This design was run with a modified .lib file in place of the original IHP SG13G2 PDK's. Gate delays, capacitances and power were changed (see the excerpt below), so these are not the results of the original IHP SG13G2. The PDK's .lef, .gds and wire RC files are unchanged.

`src/rtl/mc_ctrl.sv`:
```
// Main control FSM for the multi-cycle MIPS core: sequences FETCH/DECODE/EXEC/MEM/WB
// and drives every datapath enable and select. Define MC_MEM_WAIT_EN to stall MEM on mem_ready.
module mc_ctrl (
    input  logic       clk,
    input  logic       reset,
    input  logic [5:0] opcode,
    input  logic [5:0] funct,
    input  logic       zero,
    input  logic       mem_ready,
    output logic       pc_we,
    output logic       ir_we,
    output logic       reg_we,
    output logic       mem_we,
    output logic [1:0] alu_op,
    output logic       alu_src_b,
    output logic       ext_op,
    output logic [1:0] reg_dst,
    output logic [1:0] wd_sel,
    output logic [1:0] npc_sel,
    output logic [2:0] state,
    output logic       instr_done
);

    typedef enum logic [2:0] {
        S_FETCH  = 3'd0,
        S_DECODE = 3'd1,
        S_EXEC   = 3'd2,
        S_MEM    = 3'd3,
        S_WB     = 3'd4
    } state_e;

    typedef enum logic [3:0] {
        I_NONE, I_ADDU, I_SUBU, I_ORI, I_LUI, I_LW, I_SW, I_BEQ, I_J, I_JAL, I_JR
    } instr_e;

    localparam logic [5:0] OP_RTYPE = 6'h00;
    localparam logic [5:0] OP_J     = 6'h02;
    localparam logic [5:0] OP_JAL   = 6'h03;
    localparam logic [5:0] OP_BEQ   = 6'h04;
    localparam logic [5:0] OP_ORI   = 6'h0d;
    localparam logic [5:0] OP_LUI   = 6'h0f;
    localparam logic [5:0] OP_LW    = 6'h23;
    localparam logic [5:0] OP_SW    = 6'h2b;

    localparam logic [5:0] FN_JR    = 6'h08;
    localparam logic [5:0] FN_ADDU  = 6'h21;
    localparam logic [5:0] FN_SUBU  = 6'h23;

    localparam logic [1:0] ALU_ADD = 2'd0;
    localparam logic [1:0] ALU_SUB = 2'd1;
    localparam logic [1:0] ALU_OR  = 2'd2;
    localparam logic [1:0] ALU_LUI = 2'd3;

    localparam logic [1:0] DST_RT  = 2'd0;
    localparam logic [1:0] DST_RD  = 2'd1;
    localparam logic [1:0] DST_RA  = 2'd2;

    localparam logic [1:0] WD_ALU  = 2'd0;
    localparam logic [1:0] WD_DM   = 2'd1;
    localparam logic [1:0] WD_PC   = 2'd2;

    localparam logic [1:0] NPC_SEQ    = 2'd0;
    localparam logic [1:0] NPC_BRANCH = 2'd1;
    localparam logic [1:0] NPC_JUMP   = 2'd2;
    localparam logic [1:0] NPC_RS     = 2'd3;

    state_e state_q;
    state_e state_d;
    instr_e iclass;
    logic   mem_done;

`ifdef MC_MEM_WAIT_EN
    assign mem_done = mem_ready;
`else
    logic unused_mem_ready;
    assign unused_mem_ready = mem_ready;
    assign mem_done         = 1'b1;
`endif

    // Nop and every unsupported opcode/funct collapse into I_NONE: no writes, straight back to FETCH.
    always_comb begin
        iclass = I_NONE;
        case (opcode)
            OP_RTYPE: begin
                case (funct)
                    FN_ADDU: iclass = I_ADDU;
                    FN_SUBU: iclass = I_SUBU;
                    FN_JR:   iclass = I_JR;
                    default: iclass = I_NONE;
                endcase
            end
            OP_J:    iclass = I_J;
            OP_JAL:  iclass = I_JAL;
            OP_BEQ:  iclass = I_BEQ;
            OP_ORI:  iclass = I_ORI;
            OP_LUI:  iclass = I_LUI;
            OP_LW:   iclass = I_LW;
            OP_SW:   iclass = I_SW;
            default: iclass = I_NONE;
        endcase
    end

    always_comb begin
        // NOTE: every output and state_d gets a default first so no path leaves one unassigned (no latches).
        state_d   = S_FETCH;
        pc_we     = 1'b0;
        ir_we     = 1'b0;
        reg_we    = 1'b0;
        mem_we    = 1'b0;
        alu_op    = ALU_ADD;
        alu_src_b = 1'b0;
        ext_op    = 1'b0;
        reg_dst   = DST_RT;
        wd_sel    = WD_ALU;
        npc_sel   = NPC_SEQ;

        case (state_q)
            S_FETCH: begin
                ir_we   = 1'b1;
                pc_we   = 1'b1;
                state_d = S_DECODE;
            end

            S_DECODE: begin
                case (iclass)
                    I_J: begin
                        pc_we   = 1'b1;
                        npc_sel = NPC_JUMP;
                    end
                    I_JR: begin
                        pc_we   = 1'b1;
                        npc_sel = NPC_RS;
                    end
                    I_JAL: begin
                        // PC already holds PC+4 here, which is the link value.
                        pc_we   = 1'b1;
                        npc_sel = NPC_JUMP;
                        reg_we  = 1'b1;
                        reg_dst = DST_RA;
                        wd_sel  = WD_PC;
                    end
                    I_NONE:  state_d = S_FETCH;
                    default: state_d = S_EXEC;
                endcase
            end

            S_EXEC: begin
                case (iclass)
                    I_ADDU: begin
                        alu_op  = ALU_ADD;
                        state_d = S_WB;
                    end
                    I_SUBU: begin
                        alu_op  = ALU_SUB;
                        state_d = S_WB;
                    end
                    I_ORI: begin
                        alu_op    = ALU_OR;
                        alu_src_b = 1'b1;
                        ext_op    = 1'b0;
                        state_d   = S_WB;
                    end
                    I_LUI: begin
                        alu_op    = ALU_LUI;
                        alu_src_b = 1'b1;
                        state_d   = S_WB;
                    end
                    I_LW, I_SW: begin
                        alu_op    = ALU_ADD;
                        alu_src_b = 1'b1;
                        ext_op    = 1'b1;
                        state_d   = S_MEM;
                    end
                    I_BEQ: begin
                        alu_op  = ALU_SUB;
                        ext_op  = 1'b1;
                        npc_sel = NPC_BRANCH;
                        pc_we   = zero;
                        state_d = S_FETCH;
                    end
                    default: state_d = S_FETCH;
                endcase
            end

            S_MEM: begin
                case (iclass)
                    I_SW: begin
                        mem_we  = 1'b1;
                        state_d = mem_done ? S_FETCH : S_MEM;
                    end
                    I_LW:    state_d = mem_done ? S_WB : S_MEM;
                    default: state_d = S_FETCH;
                endcase
            end

            S_WB: begin
                case (iclass)
                    I_ADDU, I_SUBU: begin
                        reg_we  = 1'b1;
                        reg_dst = DST_RD;
                        wd_sel  = WD_ALU;
                    end
                    I_ORI, I_LUI: begin
                        reg_we  = 1'b1;
                        reg_dst = DST_RT;
                        wd_sel  = WD_ALU;
                    end
                    I_LW: begin
                        reg_we  = 1'b1;
                        reg_dst = DST_RT;
                        wd_sel  = WD_DM;
                    end
                    default: reg_we = 1'b0;
                endcase
                state_d = S_FETCH;
            end

            default: state_d = S_FETCH;
        endcase

        instr_done = (state_d == S_FETCH);

        // Reset is asynchronous, so the enables must drop combinationally, not on the next edge.
        if (reset) begin
            pc_we      = 1'b0;
            ir_we      = 1'b0;
            reg_we     = 1'b0;
            mem_we     = 1'b0;
            instr_done = 1'b0;
        end
    end

    // NOTE: sequential state uses non-blocking assignment so every flop samples pre-edge values.
    always_ff @(posedge clk or posedge reset) begin
        if (reset) begin
            state_q <= S_FETCH;
        end else begin
            state_q <= state_d;
        end
    end

    assign state = state_q;

endmodule

```
`config.mk`:
```
export PLATFORM = ihp-sg13g2
export DESIGN_NAME = mc_ctrl
export DESIGN_NICKNAME = d
export VERILOG_FILES = /design/src/rtl/mc_ctrl.sv
export SDC_FILE = /design/constraint.sdc
export NUM_CORES = 1
export LEC_CHECK = 0
export BUFFER_PORTS_ARGS = -buffer_cell sg13g2_buf_2
export CAP_MARGIN = 20
export CORE_AREA = 20 20 83 86
export CTS_CLUSTER_SIZE = 7
export DETAILED_ROUTE_END_ITERATION = 10
export DIE_AREA = 0 0 103 106
export LIB_FILES = /design/modified/sg13g2_stdcell_typ_1p20V_25C.lib
export SKIP_LAST_GASP = 1
export SYNTH_ARGS = -nofsm -noshare
export SYNTH_HDL_FRONTEND = slang
export SYNTH_SLANG_ARGS = --single-unit
```
`constraint.sdc`:
```
create_clock -name clk -period 0.8 [get_ports clk]
set_input_delay 0.08 -clock clk [delete_from_list [all_inputs] [get_ports clk]]
set_output_delay 0.08 -clock clk [all_outputs]
set_load 0.005 [all_outputs]
```
`ihp-sg13g2_excerpts/config.mk`:
```
# Excerpt of ihp-sg13g2/config.mk
# The design's config.mk overrides what is set with ?=.
export DONT_USE_CELLS += \
sg13g2_lgcp_1 \
sg13g2_sighold \
sg13g2_slgcp_1 \
sg13g2_dfrbp_2
export IO_PLACER_V ?= Metal2
export IO_PLACER_H ?= Metal3
export CORE_MARGIN ?= 17.5
export PLACE_DENSITY ?= 0.65
export MIN_ROUTING_LAYER    ?= Metal2
export MAX_ROUTING_LAYER    ?= Metal5
```
`ihp-sg13g2_excerpts/tech.lef`:
```
# Excerpt of ihp-sg13g2/lef/sg13g2_tech.lef
LAYER Metal2
  TYPE ROUTING ;
  DIRECTION VERTICAL ;
  PITCH 0.48 ;
  WIDTH 0.20 ;
END Metal2
LAYER Metal3
  TYPE ROUTING ;
  DIRECTION HORIZONTAL ;
  PITCH 0.42 ;
  WIDTH 0.20 ;
END Metal3
LAYER Metal4
  TYPE ROUTING ;
  DIRECTION VERTICAL ;
  PITCH 0.48 ;
  WIDTH 0.20 ;
END Metal4
LAYER Metal5
  TYPE ROUTING ;
  DIRECTION HORIZONTAL ;
  PITCH 0.42 ;
  WIDTH 0.20 ;
END Metal5
# Excerpt of ihp-sg13g2/lef/sg13g2_stdcell.lef
SITE CoreSite
  CLASS CORE ;
  SIZE 0.48 BY 3.78 ;
END CoreSite
```
`ihp-sg13g2_excerpts/setRC.tcl`:
```
# Excerpt of ihp-sg13g2/setRC.tcl
# kohm/um and pF/um, for estimates until the routed wires are extracted.
set_layer_rc -layer Metal2 -resistance 2.53519E-03 -capacitance 1.69121E-04
set_layer_rc -layer Metal3 -resistance 1.54329E-03 -capacitance 1.82832E-04
set_layer_rc -layer Metal4 -resistance 6.31424E-04 -capacitance 1.66454E-04
set_layer_rc -layer Metal5 -resistance 6.84051E-04 -capacitance 8.57431E-05
set_wire_rc -signal -resistance 2.07259E-03 -capacitance 1.73072E-04
set_wire_rc -clock -resistance 2.48603E-03 -capacitance 1.44812E-04
```
`ihp-sg13g2_excerpts/modified/cells.lib`:
```
/* modified .lib: these are not the original PDK's values */
/* An excerpt, not the whole library; the values are the modified ones that the flow read. It holds,
   for a selection of cell families, the type with the most total area after synthesis of run 1.
   Some cells of the worst setup path after layout of run 1 are included. Some of that path's arcs
   have their delay table, with only the index points near the path's slews and loads. Where several
   tables fit an arc's edges, the slowest sets its delay; tables that set no delay on this path are
   left out. The other tables are samples, cut to their first index points. Other cells, attributes
   and tables are omitted. */
/* /design/modified/sg13g2_stdcell_typ_1p20V_25C.lib (modified) */
library (sg13g2_stdcell_typ_1p20V_25C) {
  delay_model : table_lookup;
  capacitive_load_unit (1,pf);
  leakage_power_unit : "1pW";
  time_unit : "1ns";
  voltage_unit : "1V";
  nom_voltage : 1.2;
  power_lut_template (POWER_7x7ds1) {
    variable_1 : input_transition_time;
    variable_2 : total_output_net_capacitance;
  }
  lu_table_template (TIMING_DELAY_7x7ds1) {
    variable_1 : input_net_transition;
    variable_2 : total_output_net_capacitance;
  }
  power_lut_template (passive_POWER_7x1ds1) {
    variable_1 : input_transition_time;
  }
  cell (sg13g2_a221oi_1) {
    area : 14.5152;
    pin (Y) {
      direction : "output";
      function : "!((A1*A2)+(B1*B2)+C1)";
      timing () {
        related_pin : "B1";
        timing_sense : negative_unate;
        timing_type : combinational;
        when : "(A1 * !A2 * B2 * !C1)";
        cell_rise (TIMING_DELAY_7x7ds1) {
          index_1 ("0.0186, 0.0966");
          index_2 ("0.001, 0.0234, 0.039");
          values ( \
            "0.10307, 0.319931, 0.46849", \
            "0.131873, 0.352026, 0.50123" \
          );
        }
      }
    }
    pin (A1) {
      direction : "input";
      capacitance : 0.0025809;
    }
    pin (A2) {
      direction : "input";
      capacitance : 0.00261215;
    }
    pin (B1) {
      direction : "input";
      capacitance : 0.00254434;
    }
    pin (B2) {
      direction : "input";
      capacitance : 0.00262791;
    }
    pin (C1) {
      direction : "input";
      capacitance : 0.00248463;
    }
  }
  cell (sg13g2_a22oi_1) {
    area : 10.8486;
    cell_leakage_power : 108.315;
    pin (Y) {
      direction : "output";
      function : "!((A1*A2)+(B1*B2))";
    }
    pin (A1) {
      direction : "input";
      capacitance : 0.00270014;
    }
    pin (A2) {
      direction : "input";
      capacitance : 0.00269325;
    }
    pin (B1) {
      direction : "input";
      capacitance : 0.00264295;
    }
    pin (B2) {
      direction : "input";
      capacitance : 0.00262339;
    }
  }
  cell (sg13g2_and2_1) {
    area : 9.072;
    cell_leakage_power : 156.875;
    pin (X) {
      direction : "output";
      function : "(A*B)";
    }
    pin (A) {
      direction : "input";
      capacitance : 0.00239001;
    }
    pin (B) {
      direction : "input";
      capacitance : 0.00238395;
    }
  }
  cell (sg13g2_and2_2) {
    area : 10.8864;
    pin (X) {
      direction : "output";
      function : "(A*B)";
      timing () {
        related_pin : "B";
        timing_sense : positive_unate;
        timing_type : combinational;
        cell_rise (TIMING_DELAY_7x7ds1) {
          index_1 ("0.0186, 0.0966");
          index_2 ("0.001, 0.0468");
          values ( \
            "0.0872455, 0.16586", \
            "0.121186, 0.200513" \
          );
        }
      }
    }
    pin (A) {
      direction : "input";
      capacitance : 0.00238632;
    }
    pin (B) {
      direction : "input";
      capacitance : 0.00240003;
    }
  }
  cell (sg13g2_buf_1) {
    area : 7.2576;
    cell_leakage_power : 143.412;
    pin (X) {
      direction : "output";
      function : "A";
    }
    pin (A) {
      direction : "input";
      capacitance : 0.00221812;
    }
  }
  cell (sg13g2_buf_16) {
    area : 45.36;
    pin (X) {
      direction : "output";
      function : "A";
      timing () {
        related_pin : "A";
        timing_sense : positive_unate;
        timing_type : combinational;
        cell_fall (TIMING_DELAY_7x7ds1) {
          index_1 ("0.0186, 0.0966");
          index_2 ("0.001, 0.3744, 0.624");
          values ( \
            "0.0479734, 0.0984656, 0.125637", \
            "0.0761193, 0.127595, 0.1547" \
          );
        }
      }
    }
    pin (A) {
      direction : "input";
      capacitance : 0.0167089;
    }
  }
  cell (sg13g2_dfrbpq_1) {
    area : 48.9888;
    cell_leakage_power : 638.145;
    pin (Q) {
      direction : "output";
      function : "IQ";
      timing () {
        related_pin : "CLK";
        timing_sense : non_unate;
        timing_type : rising_edge;
        cell_rise (TIMING_DELAY_7x7ds1) {
          index_1 ("0.0186, 0.0966, 0.174");
          index_2 ("0.001, 0.0234, 0.039");
          values ( \
            "0.106292, 0.150658, 0.180113", \
            "0.13184, 0.176597, 0.206131", \
            "0.149295, 0.19397, 0.223496" \
          );
        }
      }
    }
    pin (CLK) {
      direction : "input";
      capacitance : 0.00285277;
      internal_power () {
        rise_power (passive_POWER_7x1ds1) {
          index_1 ("0.0186, 0.0966, 0.174");
          values ( \
            "0.0124829, 0.0120464, 0.0120762" \
          );
        }
      }
    }
    pin (D) {
      direction : "input";
      capacitance : 0.00146221;
    }
    pin (RESET_B) {
      direction : "input";
      capacitance : 0.00523926;
    }
    ff (IQ,IQN) {
      clear : "RESET_B'";
      clocked_on : "CLK";
      next_state : "D";
    }
  }
  cell (sg13g2_inv_1) {
    area : 5.4432;
    cell_leakage_power : 39.692;
    pin (Y) {
      direction : "output";
      function : "!(A)";
      timing () {
        related_pin : "A";
        timing_sense : negative_unate;
        timing_type : combinational;
        cell_rise (TIMING_DELAY_7x7ds1) {
          index_1 ("0.0186, 0.0966");
          index_2 ("0.001, 0.0234");
          values ( \
            "0.0185082, 0.0764072", \
            "0.0358501, 0.114641" \
          );
        }
      }
    }
    pin (A) {
      direction : "input";
      capacitance : 0.00255203;
    }
  }
  cell (sg13g2_nand2_1) {
    area : 7.2576;
    cell_leakage_power : 64.184;
    pin (Y) {
      direction : "output";
      function : "!(A*B)";
      internal_power () {
        related_pin : "B";
        rise_power (POWER_7x7ds1) {
          index_1 ("0.0186, 0.0966, 0.174");
          index_2 ("0.001, 0.0234");
          values ( \
            "0.00276214, 0.00297105", \
            "0.00254612, 0.00277829", \
            "0.00271086, 0.00269097" \
          );
        }
      }
    }
    pin (A) {
      direction : "input";
      capacitance : 0.00279935;
    }
    pin (B) {
      direction : "input";
      capacitance : 0.00288878;
    }
  }
  cell (sg13g2_nand2b_2) {
    area : 14.5152;
    pin (Y) {
      direction : "output";
      function : "!(!A_N*B)";
      timing () {
        related_pin : "B";
        timing_sense : negative_unate;
        timing_type : combinational;
        cell_fall (TIMING_DELAY_7x7ds1) {
          index_1 ("0.0186, 0.0966");
          index_2 ("0.001, 0.0468");
          values ( \
            "0.0277715, 0.130387", \
            "0.0490339, 0.17208" \
          );
        }
      }
    }
    pin (A_N) {
      direction : "input";
      capacitance : 0.00213369;
    }
    pin (B) {
      direction : "input";
      capacitance : 0.00544719;
    }
  }
  cell (sg13g2_nor2_1) {
    area : 7.2576;
    cell_leakage_power : 88.7281;
    pin (Y) {
      direction : "output";
      function : "!(A+B)";
      internal_power () {
        related_pin : "B";
        rise_power (POWER_7x7ds1) {
          index_1 ("0.0186, 0.0966");
          index_2 ("0.001, 0.0234");
          values ( \
            "0.00251203, 0.00298187", \
            "0.00241821, 0.00269703" \
          );
        }
      }
    }
    pin (A) {
      direction : "input";
      capacitance : 0.00307109;
    }
    pin (B) {
      direction : "input";
      capacitance : 0.00294825;
    }
  }
  cell (sg13g2_nor4_2) {
    area : 21.7728;
    pin (Y) {
      direction : "output";
      function : "!(A+B+C+D)";
      timing () {
        related_pin : "C";
        timing_sense : negative_unate;
        timing_type : combinational;
        cell_fall (TIMING_DELAY_7x7ds1) {
          index_1 ("0.0966, 0.174, 0.3294, 0.6408");
          index_2 ("0.001, 0.0468");
          values ( \
            "0.0637306, 0.143991", \
            "0.0819632, 0.185023", \
            "0.105941, 0.247015", \
            "0.136524, 0.337007" \
          );
        }
      }
    }
    pin (A) {
      direction : "input";
      capacitance : 0.00581647;
    }
    pin (B) {
      direction : "input";
      capacitance : 0.00577433;
    }
    pin (C) {
      direction : "input";
      capacitance : 0.00572878;
    }
    pin (D) {
      direction : "input";
      capacitance : 0.00558931;
    }
  }
  cell (sg13g2_o21ai_1) {
    area : 9.072;
    cell_leakage_power : 115.242;
    pin (Y) {
      direction : "output";
      function : "!((A1+A2)*B1)";
      timing () {
        related_pin : "A1";
        timing_sense : negative_unate;
        timing_type : combinational;
        cell_rise (TIMING_DELAY_7x7ds1) {
          index_1 ("0.0186, 0.0966");
          index_2 ("0.001, 0.0234, 0.039");
          values ( \
            "0.0581521, 0.194555, 0.287956", \
            "0.082953, 0.222748, 0.316395" \
          );
        }
      }
    }
    pin (A1) {
      direction : "input";
      capacitance : 0.00276467;
    }
    pin (A2) {
      direction : "input";
      capacitance : 0.00273929;
    }
    pin (B1) {
      direction : "input";
      capacitance : 0.0026319;
    }
  }
  cell (sg13g2_or3_1) {
    area : 12.7008;
    cell_leakage_power : 78.0307;
    pin (X) {
      direction : "output";
      function : "(A+B+C)";
      timing () {
        related_pin : "A";
        timing_sense : positive_unate;
        timing_type : combinational;
        cell_rise (TIMING_DELAY_7x7ds1) {
          index_1 ("0.0186, 0.0966, 0.174");
          index_2 ("0.001, 0.0234");
          values ( \
            "0.0490629, 0.10047", \
            "0.0801359, 0.131843", \
            "0.101262, 0.153798" \
          );
        }
      }
    }
    pin (A) {
      direction : "input";
      capacitance : 0.00264611;
    }
    pin (B) {
      direction : "input";
      capacitance : 0.00257818;
    }
    pin (C) {
      direction : "input";
      capacitance : 0.00245114;
    }
  }
  cell (sg13g2_xnor2_1) {
    area : 14.5152;
    cell_leakage_power : 126.599;
    pin (Y) {
      direction : "output";
      function : "!(A^B)";
      timing () {
        related_pin : "A";
        timing_sense : non_unate;
        timing_type : combinational;
        cell_rise (TIMING_DELAY_7x7ds1) {
          index_1 ("0.0186, 0.0966");
          index_2 ("0.001, 0.0234");
          values ( \
            "0.0484125, 0.165909", \
            "0.0729246, 0.194539" \
          );
        }
      }
    }
    pin (A) {
      direction : "input";
      capacitance : 0.00500339;
    }
    pin (B) {
      direction : "input";
      capacitance : 0.0045286;
    }
  }
}
```
Results with the modified .lib:
-- Yosys cells after proc, flatten, opt, wreduce, memory -nomap -nowiden
Index checks and enable logic that the tools add are counted.
W data, S select, Z words.
- register bits: 3
- bits of input ports: 16
- logic and storage cells: 73
- equal/unequal tests: 24
- multiplexer cells: 34
- reductions and logical operators: 14
- operators by type and width (operator ; number):
    $pmux W4 S8 ; 1
    $eq A6 B6 Y1 const B ; 4
    $mux W1 ; 19
    $eq A6 B4 Y1 const B ; 3
    $eq A4 B3 Y1 const B ; 4
    $pmux W2 S2 ; 4
    $eq A4 B4 Y1 const B ; 3
    $eq A6 B2 Y1 const B ; 2
    $pmux W3 S4 ; 1
    $pmux W4 S3 ; 1
    $reduce_or A4 Y1 ; 3
    $eq A4 B2 Y1 const B ; 2
    $reduce_or A2 Y1 ; 4
    $eq A3 B2 Y1 const B ; 2
    $eq A6 B3 Y1 const B ; 1
    $logic_not A3 Y1 ; 2
    $logic_not A6 Y1 ; 1
    $mux W2 ; 3
    $pmux W2 S3 ; 1
    $pmux W3 S2 ; 1
    $reduce_or A3 Y1 ; 2
    $reduce_or A5 Y1 ; 1
    $eq A4 B1 Y1 const B ; 1
    $logic_not A4 Y1 ; 1
    5 further kinds ; 5

-- Logic depth before layout (Yosys ltp)
Gate-level depths: netlist of run 1.
- word-level depth: 9
- gate-level depth with buffers: 5
- gate-level depth less buffers: 5

-- Least setup slack after synthesis of run 1
OpenSTA, ideal clock, no wires.
- path kind: input-to-output
- from: in opcode[5]
- to: out instr_done
- arrival time: 742 ps
- cell stages on the path: 5
- path slack: -22 ps
- path buffers: 0
- cells stage by stage: nor4_2 > and2_1 > a22oi_1 > a221oi_1 > nor4_1
- word-level cells in the longest chain between the ends: 8
- RTL lines (item ; line ; source):
    start, declared ; 6 ; input logic [5:0] opcode,
    $eq A6 B6 Y1, or another cell as far along ; 83 ; case (opcode)
    $pmux W4 S8 (*) ; 83 ;
    $eq A4 B2 Y1, or another cell as far along ; 148 ; case (iclass)
    $reduce_or A4 Y1 (no line) / $reduce_or A2 Y1 (equally long branches) ; -- ;
    $pmux W3 S2 / $mux W2 (equally long branches) ; 148, 125 ;
    $pmux W3 S4 (*) ; 117 ; case (state_q)
    $logic_not A3 Y1 (*) ; 221 ; instr_done = (state_d == S_FETCH);
    $mux W1 (*) ; 224 ; if (reset) begin
    end, declared ; 21 ; output logic instr_done
Mark *: on every way between the ends. The rest lies on a longest branch, timed or not.

-- Final worst setup path of run 1
- from: in funct[2]
- to: out instr_done
- word-level cells in the longest chain between the ends: 9
- RTL lines (item ; line ; source):
    start, declared ; 7 ; input logic [5:0] funct,
    $eq A6 B4 Y1 / $eq A6 B6 Y1 (equally long branches) ; 85 ; case (funct)
    $pmux W4 S3 (*) ; 85 ;
    $pmux W4 S8 (*) ; 83 ;
    $eq A4 B2 Y1, or another cell as far along ; 148 ;
    $reduce_or A4 Y1 (no line) / $reduce_or A2 Y1 (equally long branches) ; -- ;
    $pmux W3 S2 ; 148 ;
    $pmux W3 S4 (*) ; 117 ;
    via state_d[2] ; 68 ; state_e state_d;
    $logic_not A3 Y1 (*) ; 221 ;
    $mux W1 (*) ; 224 ;
The timed path passes the listed nets; every way through them passes the cells marked *.

-- Cells and area after synthesis of run 1, for the excerpt's cell types
- instances and area (cell type ; number ; area (um2)):
    dfrbpq_1 ; 3 ; 147.0
    nand2_1 ; 7 ; 50.8
    nor2_1 ; 7 ; 50.8
    o21ai_1 ; 5 ; 45.4
    inv_1 ; 8 ; 43.5
    nor4_2 ; 2 ; 43.5
    or3_1 ; 3 ; 38.1
    and2_1 ; 4 ; 36.3
    a22oi_1 ; 3 ; 32.5
    a221oi_1 ; 2 ; 29.0
    nand2b_2 ; 2 ; 29.0
    xnor2_1 ; 1 ; 14.5
    buf_1 ; 1 ; 7.3
    other types (11) ; 26 ; 257.6
    total ; 74 ; 825.4

-- Cell delays on the worst setup path of the routed design of run 1
Loads are pin plus wire capacitance. Wire resistance can move a delay away from a plain table lookup.
- path kind: input-to-output
- input arrival: 0.0800 ns
- arcs (cell type ; arc ; edges ; input wire delay (ns) ; slew at the input (ns) ; fanout ; load (pF) ; arc delay (ns)):
    buf_16 ; A->X ; fall->fall ; 0.0003 ; 0.0007 ; 1 ; 0.0076 ; 0.0424
    nor4_2 ; A->Y ; fall->rise ; 0.0001 ; 0.0128 ; 2 ; 0.0068 ; 0.1630
    buf_1 ; A->X ; rise->rise ; 0.0000 ; 0.1348 ; 1 ; 0.0050 ; 0.0799
    and2_2 ; B->X ; rise->rise ; 0.0000 ; 0.0258 ; 2 ; 0.0088 ; 0.1037
    buf_2 ; A->X ; rise->rise ; 0.0001 ; 0.0412 ; 2 ; 0.0099 ; 0.0613
    nand2b_2 ; B->Y ; rise->fall ; 0.0001 ; 0.0243 ; 1 ; 0.0063 ; 0.0414
    a221oi_1 ; B1->Y ; fall->rise ; 0.0001 ; 0.0358 ; 2 ; 0.0094 ; 0.1908
    nor4_2 ; C->Y ; rise->fall ; 0.0001 ; 0.1937 ; 1 ; 0.0034 ; 0.0906
    buf_2 ; A->X ; fall->fall ; 0.0000 ; 0.0576 ; 1 ; 0.0073 ; 0.0666
- arrival time: 0.9206 ns
- data required time: 0.7200 ns
- path slack: -0.2006 ns

Results with the modified .lib:
==> summary.md, run 1 <==
| Metric | Value |
|---|---|
| Syn_area_per_cell | `~11 um2` |
| Cells after Synth | `74` |
| WHS | `0.2113 ns` |
| HP Class | `input pin to asynchronous set/reset pin` |
| Part of the cycle the worst path needs | `1.251` |
| Metal3 wire len | `approximately 1.4 mm` |
| Via density | `5.024` |
| Vias in the first global route | `884` |
| Critical path class | `input pin to output port` |
| Finished Layout Cells | `164` |
| Clock slew at reported path FFs | `0.02 ns` |
| Final worst path period need | `~1 ns` |
| CTS root buffer | `buf_2` |
| Post-synthesis xor/xnor area fraction | `0.01758` |
| Routed wire per std cell | `20.29 um` |
| Longest Clk Path Bufs | `2` |
| Multi-input logic area | `689.5 um2` |
| Die Area | `between 10000 and 15000 um2` |
| Layout cell share with drive strength beyond 1 | `0.4512` |
| # diodes | `0` |
| Complex-gate fraction of the synthesized area | `0.1669` |
| GRT overflow | `0` |
| Placed cell area | `1406 um2` |
| Core area | `3774 um2` |
| Routed WL | `3.328 mm` |
| Yosys reg bits | `3` |
| Initial antenna violation count | `0` |
| Max-fanout violation count | `0` |
| Power Dens Cells | `528.8 nW/um2` |
| Utilization after layout | `0.4894` |
| Setup violation total in the final timing report | `14` |
| Cells after DPL | `approximately 150` |
| Remaining DRCs | `0` |
| Mux cell area share after synthesis | `0` |
| Worst IR Drop VDD | `0.004717 V` |
| Die Width | `~100 um` |
| Main combinational cell family by area after synthesis | `simple AND/OR/NAND/NOR gates` |
| Worst EP required | `slightly above 0.7 ns` |
| Largest fanout on the critical path | `2` |
| Starting DRT DRC Count | `43` |
| Worst skew pair latency | `approximately 0.1 ns` |
| Io pins | `34` |
| Crit path arrival time | `0.92 ns` |
| Wl on Metal2 | `1.935 mm` |
| Sequential-to-total area share from yosys stat | `0.1780` |
| Mapped cell area | `825.6 um2` |
| H-tree depth | `1` |
| Failing checks | `setup timing` |
| Leakage | `134.7 nW` |
| CTS buffer count | `3` |
| RSZ-0062 raised after global routing | `true` |
| All-Layer GR Usage | `0.04094` |
| Gpl congestion | `0.5589` |
| Synth top area cells | `dfrbpq_1 (18%), nand2_1 (6.2%), nor2_1 (6.2%), o21ai_1 (5.5%), inv_1 (5.3%)` |
| Max-Slew Margin vs Limit | `0.9227` |
| CTS hold repair buffers | `0` |
| Initial core utilization | `0.2188` |
| HPWL Detailed | `2.647 mm` |
| Worst setup margin | `-0.2006 ns` |
| Simple logic cell fraction of the synthesized area | `0.5759` |
| Seq. cell area | `150.6 um2` |
| Worst Tran Pin Value | `~0.19 ns` |
| CTS tree | `done` |
| Fillcell total | `251` |
| Yosys warning count | `1` |
| Post-Layout Inst Area | `1847 um2` |
| Syn_nets | `90` |
| Metal4 wire len | `41 um` |
| Max reg flops | `3` |
| Post-synthesis cell type count | `24` |
| Area share of the largest cell type after synthesis | `0.1780` |
| Antenna-violating nets left | `0` |
| Worst setup SP type | `input pin` |
| Yosys top cell by area | `dfrbpq_1` |
| MaxCap Viol Count | `0` |
| Tap Cells | `0` |
| Die Y | `106 um` |
| Via Count | `824` |
| Largest net degree at the start of global routing | `8` |
| Std-Cell Rows | `16` |
| Fmax | `about 1000 MHz` |
| Layout Skew | `about 0.00024 ns` |
| Area delta synth->final | `123.7%` |
| Num Clock Sinks | `3` |
| CP Capture Type | `output port` |
| Nets@finish | `181` |
| Input/output buffers | `32` |
| First-pass GRT wire length | `5.090 mm` |
| Final hold violations | `0` |
| 1st-pass router iterations | `4` |
| Final Max Tran Viols | `0` |
| Status | `finished, violations left` |
[worst max-delay path: stages]
cell,delay [ns]
buf_16,0.04
nor4_2,0.16
buf_1,0.08
and2_2,0.10
buf_2,0.06
nand2b_2,0.04
a221oi_1,0.19
nor4_2,0.09
buf_2,0.07
[layout by cell type, fill, tap and decap left out, types with 3 or more instances in the layout]
cell type / n
nand2b_1: 4
inv_1: 5
nor4_2: 4
or3_1: 3
and2_1: 3
buf_2: 44
nand3_1: 3
nor2_2: 4
nand4_1: 4
nor2_1: 4
buf_16: 4
or2_1: 3
a22oi_1: 3
o21ai_1: 5
inv_2: 3
buf_8: 4
nand2_1: 5
buf_1: 39
[layout make-up]
| type | instances | share of cell area |
|---|---|---|
| Clock buffer | 4 | 0.01965 |
| Inverter | 8 | 0.02652 |
| Multi-Input combinational cell | 62 | 0.3733 |
| Sequential cell | 3 | 0.08153 |
| Timing Repair Buffer | 87 | 0.4990 |
[kinds of logic (layout without fill, tap and decap cells)]
group | Yosys count | in the layout
flip-flops | 3 | 3
buffers and inverters | 9 | 99
AO/OA/AOI/OAI | 13 | 13
AND/OR/NAND/NOR | 48 | 48
XOR/XNOR | 1 | 1
[cells in the mapped netlist]
cell,n
nand3b_1,1
a21oi_1,2
nor2_2,1
nand2_1,7
dfrbpq_1,3
nand3_1,3
nor4_1,3
nor3_1,2
nor4_2,2
a221oi_1,2
and2_1,4
buf_1,1
or2_1,3
nor2b_1,2
nor2_1,7
inv_1,8
nand2b_1,4
a22oi_1,3
nand2b_2,2
or3_1,3
a21o_1,1
nand4_1,4
o21ai_1,5
xnor2_1,1
[layer usage]
metal	track usage	vias to the layer above	part of all wire
Metal1	-	447	-
Metal2	0.1103	364	0.58
Metal3	0.06090	13	0.41
Metal4	0	0	0.012
Metal5	0	-	0
[what timing repair did]
action                                  4_1_cts  5_1_grt
setup buffers                                10        8
resized for setup                            16       27
pin swaps                                    17       12
endpoints found under the setup margin       13       16
[per-stage QoR]
stage,worst slack (ns),TNS (ns),total power [mW]
floorplan,-0.008436,-0.008436,0.4296
global placement,-0.1986,-1.330,0.6505
detailed placement,-0.2301,-1.455,0.6632
CTS,-0.1819,-1.039,0.9018
global route,-0.2615,-2.331,1.025
finish,-0.2006,-1.412,0.9767
[worst paths after layout]
kind,start,to,slack [ns],cells past startpoint
max,funct[2],instr_done,-0.20,9
min,reset,state[1],0.21,2
max reg2reg,state[2],state[1],0.06,7
min reg2reg,state[1],state[2],0.36,4
max in group asynchronous,reset,state[0],0.57,2
min in group clk,reset,pc_we,0.32,3
[report_power, final]
part           switching, mW  total (mW)  internal [mW]
Clock                 0.0493       0.193          0.144
Combinational          0.188       0.493          0.305
Sequential            0.0121       0.291          0.279
No activity file was read; power rests on OpenSTA's default activity.
==> run 2: changes to the inputs <==
==> constraint.sdc (replaced) <==
create_clock -name clk -period 0.8 [get_ports clk]
set_input_delay 0.12 -clock clk [delete_from_list [all_inputs] [get_ports clk]]
set_output_delay 0.12 -clock clk [all_outputs]
set_load 0.005 [all_outputs]
Results with the modified .lib:
==> run 2 against run 1 <==
Largest power group unchanged. The run still ends with setup timing unresolved. Flip-flop and latch count did not move. Cell count shrank 1.2%. Combinational power decreased by 7.3%. First-iteration DRC count increased by 4.7%. Global-route usage is 0.28 points lower. Routed wire length shrank 4.3%.
==> summary.md, run 2 (synthesized netlist as in run 1, its figures left out) <==
| Metric | Value |
|---|---|
| Layout cell share with drive strength beyond 1 | `0.4074 (was 0.4512)` |
| Pre-CTS worst setup slack | `-0.3067 ns (was -0.2301 ns)` |
| Metal4 wire len | `64 um (was 41 um)` |
| Leakage | `136.9 nW (was 134.7 nW)` |
| Sum Neg Setup Slack | `-2.136 ns (was -1.412 ns)` |
| 1st-pass router iterations | `4 (unchanged)` |
| Starting DRT DRC Count | `45 (was 43)` |
| Vias in the first global route | `798 (was 884)` |
| Worst R2R Setup Slack | `0.03 ns (was 0.06 ns)` |
| Largest fanout on the critical path | `3 (was 2)` |
| Worst IR Drop VDD | `0.003019 V (was 0.004717 V)` |
| Final worst path period need | `1.049 ns (was 1.001 ns)` |
| Commonest non-fill, non-tap cell in the layout | `buf_2 (unchanged)` |
| MaxCap Viol Count | `0 (unchanged)` |
| Reg2Reg Launch Point | `state[2] (unchanged)` |
| Die Area | `10920 um2 (unchanged)` |
| Initial antenna violation count | `0 (unchanged)` |
| Routed wire per std cell | `19.67 um (was 20.29 um)` |
| Routed WL | `3.186 mm (was 3.328 mm)` |
| CTS buffer count | `3 (unchanged)` |
| Critical path class | `input pin to output port (unchanged)` |
| GRT overflow | `0 (unchanged)` |
| Cell count of the worst reg-to-reg path | `8 (was 7)` |
| Area delta synth->final | `110.1% (was 123.7%)` |
| CTS root buffer | `buf_2 (unchanged)` |
| Max-Slew Margin vs Limit | `0.9380 (was 0.9227)` |
| Remaining DRCs | `0 (unchanged)` |
| Io pins | `34 (unchanged)` |
| RR Endpoint | `state[1] (unchanged)` |
| Setup violation total in the final timing report | `16 (was 14)` |
| Die Width | `103 um (unchanged)` |
| HPWL Detailed | `2.593 mm (was 2.647 mm)` |
| Layout Skew | `0.0006748 ns (was 0.0002390 ns)` |
| Metal3 wire len | `1.372 mm (was 1.351 mm)` |
| CP Capture Type | `output port (unchanged)` |
| Num Clock Sinks | `3 (unchanged)` |
| RSZ-0062 raised after global routing | `true (unchanged)` |
| Std-Cell Rows | `16 (unchanged)` |
| Most frequent cells in the layout | `buf_2 (46), buf_1 (39), inv_1 (7), nand2_1 (7), o21ai_1 (5) (was buf_2 (44), buf_1 (39), inv_1 (5), nand2_1 (5), o21ai_1 (5))` |
| Wl on Metal2 | `1.750 mm (was 1.935 mm)` |
| Worst EP required | `0.68 ns (was 0.72 ns)` |
| Final Max Tran Viols | `0 (unchanged)` |
| Largest net degree at the start of global routing | `8 (unchanged)` |
| Failing checks | `setup timing (unchanged)` |
| Input/output buffers | `32 (unchanged)` |
| Antenna-violating nets left | `0 (unchanged)` |
| Max incr delay on CP | `0.18 ns (was 0.19 ns)` |
| Worst Tran Pin Value | `0.1555 ns (was 0.1937 ns)` |
| Worst path slowest cell | `nor4_2 (was a221oi_1)` |
| Core area | `3774 um2 (unchanged)` |
| CTS tree | `done (unchanged)` |
| H-tree depth | `1 (unchanged)` |
| Crit path arrival time | `0.93 ns (was 0.92 ns)` |
| Tap Cells | `0 (unchanged)` |
| Max-fanout violation count | `0 (unchanged)` |
| Power Dens Cells | `538.6 nW/um2 (was 528.8 nW/um2)` |
| Worst setup SP type | `input pin (unchanged)` |
| Status | `finished, violations left (unchanged)` |
| Gpl congestion | `0.5568 (was 0.5589)` |
| Part of the cycle the worst path needs | `1.312 (was 1.251)` |
| Max reg flops | `3 (unchanged)` |
| Critical path, cell by cell | `buf_16, nor4_2, and2_2, buf_2, nand2b_2, a221oi_1, buf_2, nor4_2, buf_2 (was buf_16, nor4_2, buf_1, and2_2, buf_2, nand2b_2, a221oi_1, nor4_2, buf_2)` |
| Clock slew at reported path FFs | `0.02 ns (about the same)` |
| Worst skew pair latency | `0.10 ns (about the same)` |
| Die Y | `106 um (unchanged)` |
| Longest Clk Path Bufs | `2 (unchanged)` |
| First-pass GRT wire length | `4.708 mm (was 5.090 mm)` |
| # diodes | `0 (unchanged)` |
| Via density | `5.012 (was 5.024)` |
| Nets@finish | `179 (was 181)` |
| Worst setup margin | `-0.2494 ns (was -0.2006 ns)` |
| Initial core utilization | `0.2188 (unchanged)` |
| Final hold violations | `0 (unchanged)` |
| Fmax | `952.9 MHz (was 999.4 MHz)` |
| All-Layer GR Usage | `0.03815 (was 0.04094)` |
| Via Count | `812 (was 824)` |
| HP Class | `input pin to asynchronous set/reset pin (unchanged)` |
| Most used cell, CP | `buf_2` |
run 2: worst max-delay path by stage:
| stage | startpoint | slack, ns | endpoint | cells after the start |
|---|---|---|---|---|
| 4_1_cts | opcode[3] | -0.29 | instr_done | 7 |
| 3_5_place_dp | opcode[0] | -0.31 | reg_we | 9 |
| 2_1_floorplan | opcode[3] | -0.09 | instr_done | 5 |
| 3_3_place_gp | opcode[3] | -0.28 | instr_done | 8 |
| 6_report | opcode[4] | -0.25 | instr_done | 9 |
| 5_1_grt | opcode[4] | -0.31 | instr_done | 9 |
run 2: power breakdown:
group,internal [mW],total (mW),switching (mW)
sequential,0.277,0.284,0.00712
clock,0.144,0.193,0.0490
combinational,0.276,0.457,0.181
total,0.697,0.934,0.238
run 2: repair_timing:
item	CTS	global route
hold buffers	0	0
setup endpoints to repair	15	17
pin swaps	9	22
setup buffers	3	11
gates cloned	0	0
gates resized for setup	8	18
run 2: per-layer routing:
| metal | share of wire | up-vias | GRT usage |
|---|---|---|---|
| Metal5 | 0 | - | 0 |
| Metal2 | 0.55 | 360 | 0.1021 |
| Metal4 | 0.020 | 0 | 0 |
| Metal1 | - | 442 | - |
| Metal3 | 0.43 | 10 | 0.05727 |
run 2: per-stage QoR:
step,util,area (um2),power (mW),std cells,hold slack [ns]
2_1_floorplan,-,825.6,0.4296,74,0.2384
3_3_place_gp,0.3784,1428,0.6572,148,0.2861
3_5_place_dp,0.3784,1428,0.6627,148,0.2889
4_1_cts,0.4106,1550,0.8873,154,0.2449
5_1_grt,0.4596,1735,0.9855,162,0.2599
6_report,0.4596,1735,0.9342,162,0.2497
run 2: cell type report:
| cell class | instances | area (um2) |
|---|---|---|
| timing repair buffer | 85 | 823.7 |
| multi-input combinational | 62 | 682.2 |
| clock buffer | 4 | 36.29 |
| sequential | 3 | 147.0 |
| fill | 257 | 2039 |
| inverter | 8 | 45.36 |
run 2: critical path, delay by kind of cell:
family / cells / cell delay [ns]
buffers and inverters: 4 / 0.25
and+or+nand+nor: 4 / 0.42
AOI/OAI and AO/OA: 1 / 0.14
==> run 3: changes to the inputs <==
- ABC_AREA: not set -> 1
Results with the modified .lib:
==> run 3 against run 2 <==
Sequential share of layout area about the same. Die area unchanged. Setup slack improved by 0.058 ns. The flow still finishes with violations (setup timing). Critical path depth increased by 1. Non-clock buffer count decreased by 7. Combinational power decreased by 2%. Clock power about the same. Area after synthesis increased by 6.8%. Sequential power increased by 9.2%. Cell area increased by 3.3%. Via count increased by 0.86%.
==> summary.md, run 3 <==
| Metric | Value |
|---|---|
| Status | `finished, violations left (unchanged)` |
| Failing checks | `setup timing (unchanged)` |
| Remaining DRCs | `0 (unchanged)` |
| Final Max Tran Viols | `0 (unchanged)` |
| Leakage | `133.8 nW (was 136.9 nW)` |
| Initial core utilization | `0.2337 (was 0.2188)` |
| Tap Cells | `0 (unchanged)` |
| All-Layer GR Usage | `0.03661 (was 0.03815)` |
| Layout cell share with drive strength beyond 1 | `0.4253 (was 0.4074)` |
| Max incr delay on CP | `0.17 ns (was 0.18 ns)` |
| Worst IR Drop VDD | `0.008384 V (was 0.003019 V)` |
| Synth top area cells | `dfrbpq_1 (17%), inv_1 (14%), nand2_1 (12%), nand3_1 (10%), nor2_1 (8.2%) (was dfrbpq_1 (18%), nand2_1 (6.2%), nor2_1 (6.2%), o21ai_1 (5.5%), inv_1 (5.3%))` |
| Die Width | `103 um (unchanged)` |
| Antenna-violating nets left | `0 (unchanged)` |
| Syn_nets | `109 (was 90)` |
| Max-Slew Margin vs Limit | `0.9462 (was 0.9380)` |
| Via density | `4.707 (was 5.012)` |
| RSZ-0062 raised after global routing | `true (unchanged)` |
| Initial antenna violation count | `0 (unchanged)` |
| Largest fanout on the critical path | `4 (was 3)` |
| Final hold violations | `0 (unchanged)` |
| Part of the cycle the worst path needs | `1.239 (was 1.312)` |
| CP Capture Type | `output port (unchanged)` |
| Most frequent cells in the layout | `buf_1 (40), buf_2 (36), inv_1 (18) (was buf_2 (46), buf_1 (39), inv_1 (7), nand2_1 (7), o21ai_1 (5))` |
| Layout Skew | `0.004528 ns (was 0.0006748 ns)` |
| Largest net degree at the start of global routing | `7 (was 8)` |
| Yosys top cell by area | `dfrbpq_1 (unchanged)` |
| Metal3 wire len | `1.312 mm (was 1.372 mm)` |
| H-tree depth | `1 (unchanged)` |
| Core area | `3774 um2 (unchanged)` |
| Starting DRT DRC Count | `57 (was 45)` |
| Commonest non-fill, non-tap cell in the layout | `buf_1 (was buf_2)` |
| Worst setup SP type | `input pin (unchanged)` |
| Metal4 wire len | `102 um (was 64 um)` |
| Fmax | `1009 MHz (was 952.9 MHz)` |
| Most common cell in the netlist | `inv_1 (unchanged)` |
| Top_reg_cell synth | `dfrbpq_1 (unchanged)` |
| Pre-CTS worst setup slack | `-0.1820 ns (was -0.3067 ns)` |
| Worst setup margin | `-0.1916 ns (was -0.2494 ns)` |
| Post-synthesis cell type count | `22 (was 24)` |
| Worst skew pair latency | `0.10 ns (about the same)` |
| Power Dens Cells | `528.2 nW/um2 (was 538.6 nW/um2)` |
| Synth cell count leaders | `inv_1 (22), nand2_1 (15), nand3_1 (10), nor2_1 (10) (was inv_1 (8), nand2_1 (7), nor2_1 (7))` |
| Syn_area_per_cell | `9.482 um2 (was 11.16 um2)` |
| Routed wire per std cell | `18.87 um (was 19.67 um)` |
| # diodes | `0 (unchanged)` |
| Input/output buffers | `32 (unchanged)` |
| CTS tree | `done (unchanged)` |
| Die Y | `106 um (unchanged)` |
| Critical path class | `input pin to output port (unchanged)` |
| HP Class | `input pin to asynchronous set/reset pin (unchanged)` |
| Worst Tran Pin Value | `0.1349 ns (was 0.1555 ns)` |
| CTS buffer count | `3 (unchanged)` |
| Cells after Synth | `93 (was 74)` |
| MaxCap Viol Count | `0 (unchanged)` |
| Die Area | `10920 um2 (unchanged)` |
| Routed WL | `3.284 mm (was 3.186 mm)` |
| Via Count | `819 (was 812)` |
| Max reg flops | `3 (unchanged)` |
| Gpl congestion | `0.5318 (was 0.5568)` |
| Setup violation total in the final timing report | `12 (was 16)` |
| Longest Clk Path Bufs | `2 (unchanged)` |
| CTS hold repair buffers | `0 (unchanged)` |
| 1st-pass router iterations | `4 (unchanged)` |
| Vias in the first global route | `752 (was 798)` |
| Clock slew at reported path FFs | `0.02 ns (about the same)` |
| Std-Cell Rows | `16 (unchanged)` |
| Sequential-to-total area share from yosys stat | `0.1667 (was 0.1780)` |
| WHS | `0.2510 ns (was 0.2497 ns)` |
| Utilization after layout | `0.4750 (was 0.4596)` |
| Critical path, cell by cell | `buf_16, nor2_2, buf_2, buf_1, nand3_1, nand3b_1, nand2_1, a21oi_2, nor2_2, buf_2 (was buf_16, nor4_2, and2_2, buf_2, nand2b_2, a221oi_1, buf_2, nor4_2, buf_2)` |
| Area delta synth->final | `103.3% (was 110.1%)` |
| Yosys warning count | `1 (unchanged)` |
| Worst EP required | `0.68 ns (about the same)` |
| First-pass GRT wire length | `4.485 mm (was 4.708 mm)` |
| Wl on Metal2 | `1.869 mm (was 1.750 mm)` |
| Yosys reg bits | `3 (unchanged)` |
| Area share of the largest cell type after synthesis | `0.1667 (was 0.1780)` |
| Worst path slowest cell | `nand3b_1 (was nor4_2)` |
| Sum Neg Setup Slack | `-1.410 ns (was -2.136 ns)` |
| Top sig layer | `Metal4 (unchanged)` |
| Io pins | `34 (unchanged)` |
| Final worst path period need | `0.9916 ns (was 1.049 ns)` |
| Max-fanout violation count | `0 (unchanged)` |
| Crit path arrival time | `0.87 ns (was 0.93 ns)` |
| Mapped cell area | `881.8 um2 (was 825.6 um2)` |
| GRT overflow | `0 (unchanged)` |
| Nets@finish | `191 (was 179)` |
| Num Clock Sinks | `3 (unchanged)` |
| CTS root buffer | `buf_2 (unchanged)` |
| HPWL Detailed | `2.396 mm (was 2.593 mm)` |
[run 3: cell count changes after synthesis, sizes merged, moves of 4 or more]
cell,previous run,this run
inv,8,23
nand2,7,16
nand3,3,10
nor2,8,13
and2,4,0
nor4,5,1
[run 3: per-layer routing]
| metal | track usage | up-vias |
|---|---|---|
| Metal1 | - | 451 |
| Metal2 | 0.09655 | 342 |
| Metal3 | 0.05596 | 26 |
| Metal4 | 0 | 0 |
| Metal5 | 0 | - |
[run 3: what timing repair did]
| action | CTS | global route |
|---|---|---|
| setup endpoints to repair | 14 | 16 |
| setup buffers | 5 | 15 |
| resized for setup | 13 | 25 |
| pin swaps | 6 | 18 |
[run 3: cells by family after synthesis]
| group | synth area share |
|---|---|
| AO/OA/AOI/OAI | 0.08848 |
| flip-flops | 0.1667 |
| buffers and inverters | 0.1523 |
| AND/OR/NAND/NOR | 0.5926 |
[run 3: through the flow]
stage | area [um2] | power (mW) | instances
finish | 1793 | 0.9468 | 174
floorplan | 885.4 | 0.4648 | 93
global placement | 1401 | 0.6542 | 156
CTS | 1566 | 0.8851 | 162
global route | 1793 | 1.003 | 174
detailed placement | 1401 | 0.6603 | 156
[run 3: report_power, final]
| part | switching, mW | total (mW) | internal, mW |
|---|---|---|---|
| Clock | 0.0474 | 0.191 | 0.144 |
| Combinational | 0.175 | 0.446 | 0.271 |
| Sequential | 0.0284 | 0.310 | 0.281 |
| Total | 0.251 | 0.947 | 0.696 |
[run 3: area by class of cell]
type                            instances  area [um2]
Timing Repair Buffer                   78       787.5
Multi-Input combinational cell         66       678.6
Inverter                               23       137.9
Sequential cell                         3       152.4
Clock buffer                            4       36.29
Fill cell                             260        1981
[run 3: critical path: cells and delay by family]
kind	cells	cell delay, ns
buffers and inverters	4	0.23
AOI/OAI and AO/OA	1	0.04
and+or+nand+nor	5	0.48
[run 3: path summary, 6_finish.rpt]
kind,cells past startpoint,slack [ns],endpoint,start
min in group clk,4,0.37,state[0],state[1]
min,2,0.25,state[1],reset
min reg2reg,4,0.37,state[0],state[1]
max reg2reg,8,0.08,state[1],state[0]
max,10,-0.19,reg_we,opcode[4]
max in group asynchronous,2,0.53,state[0],reset
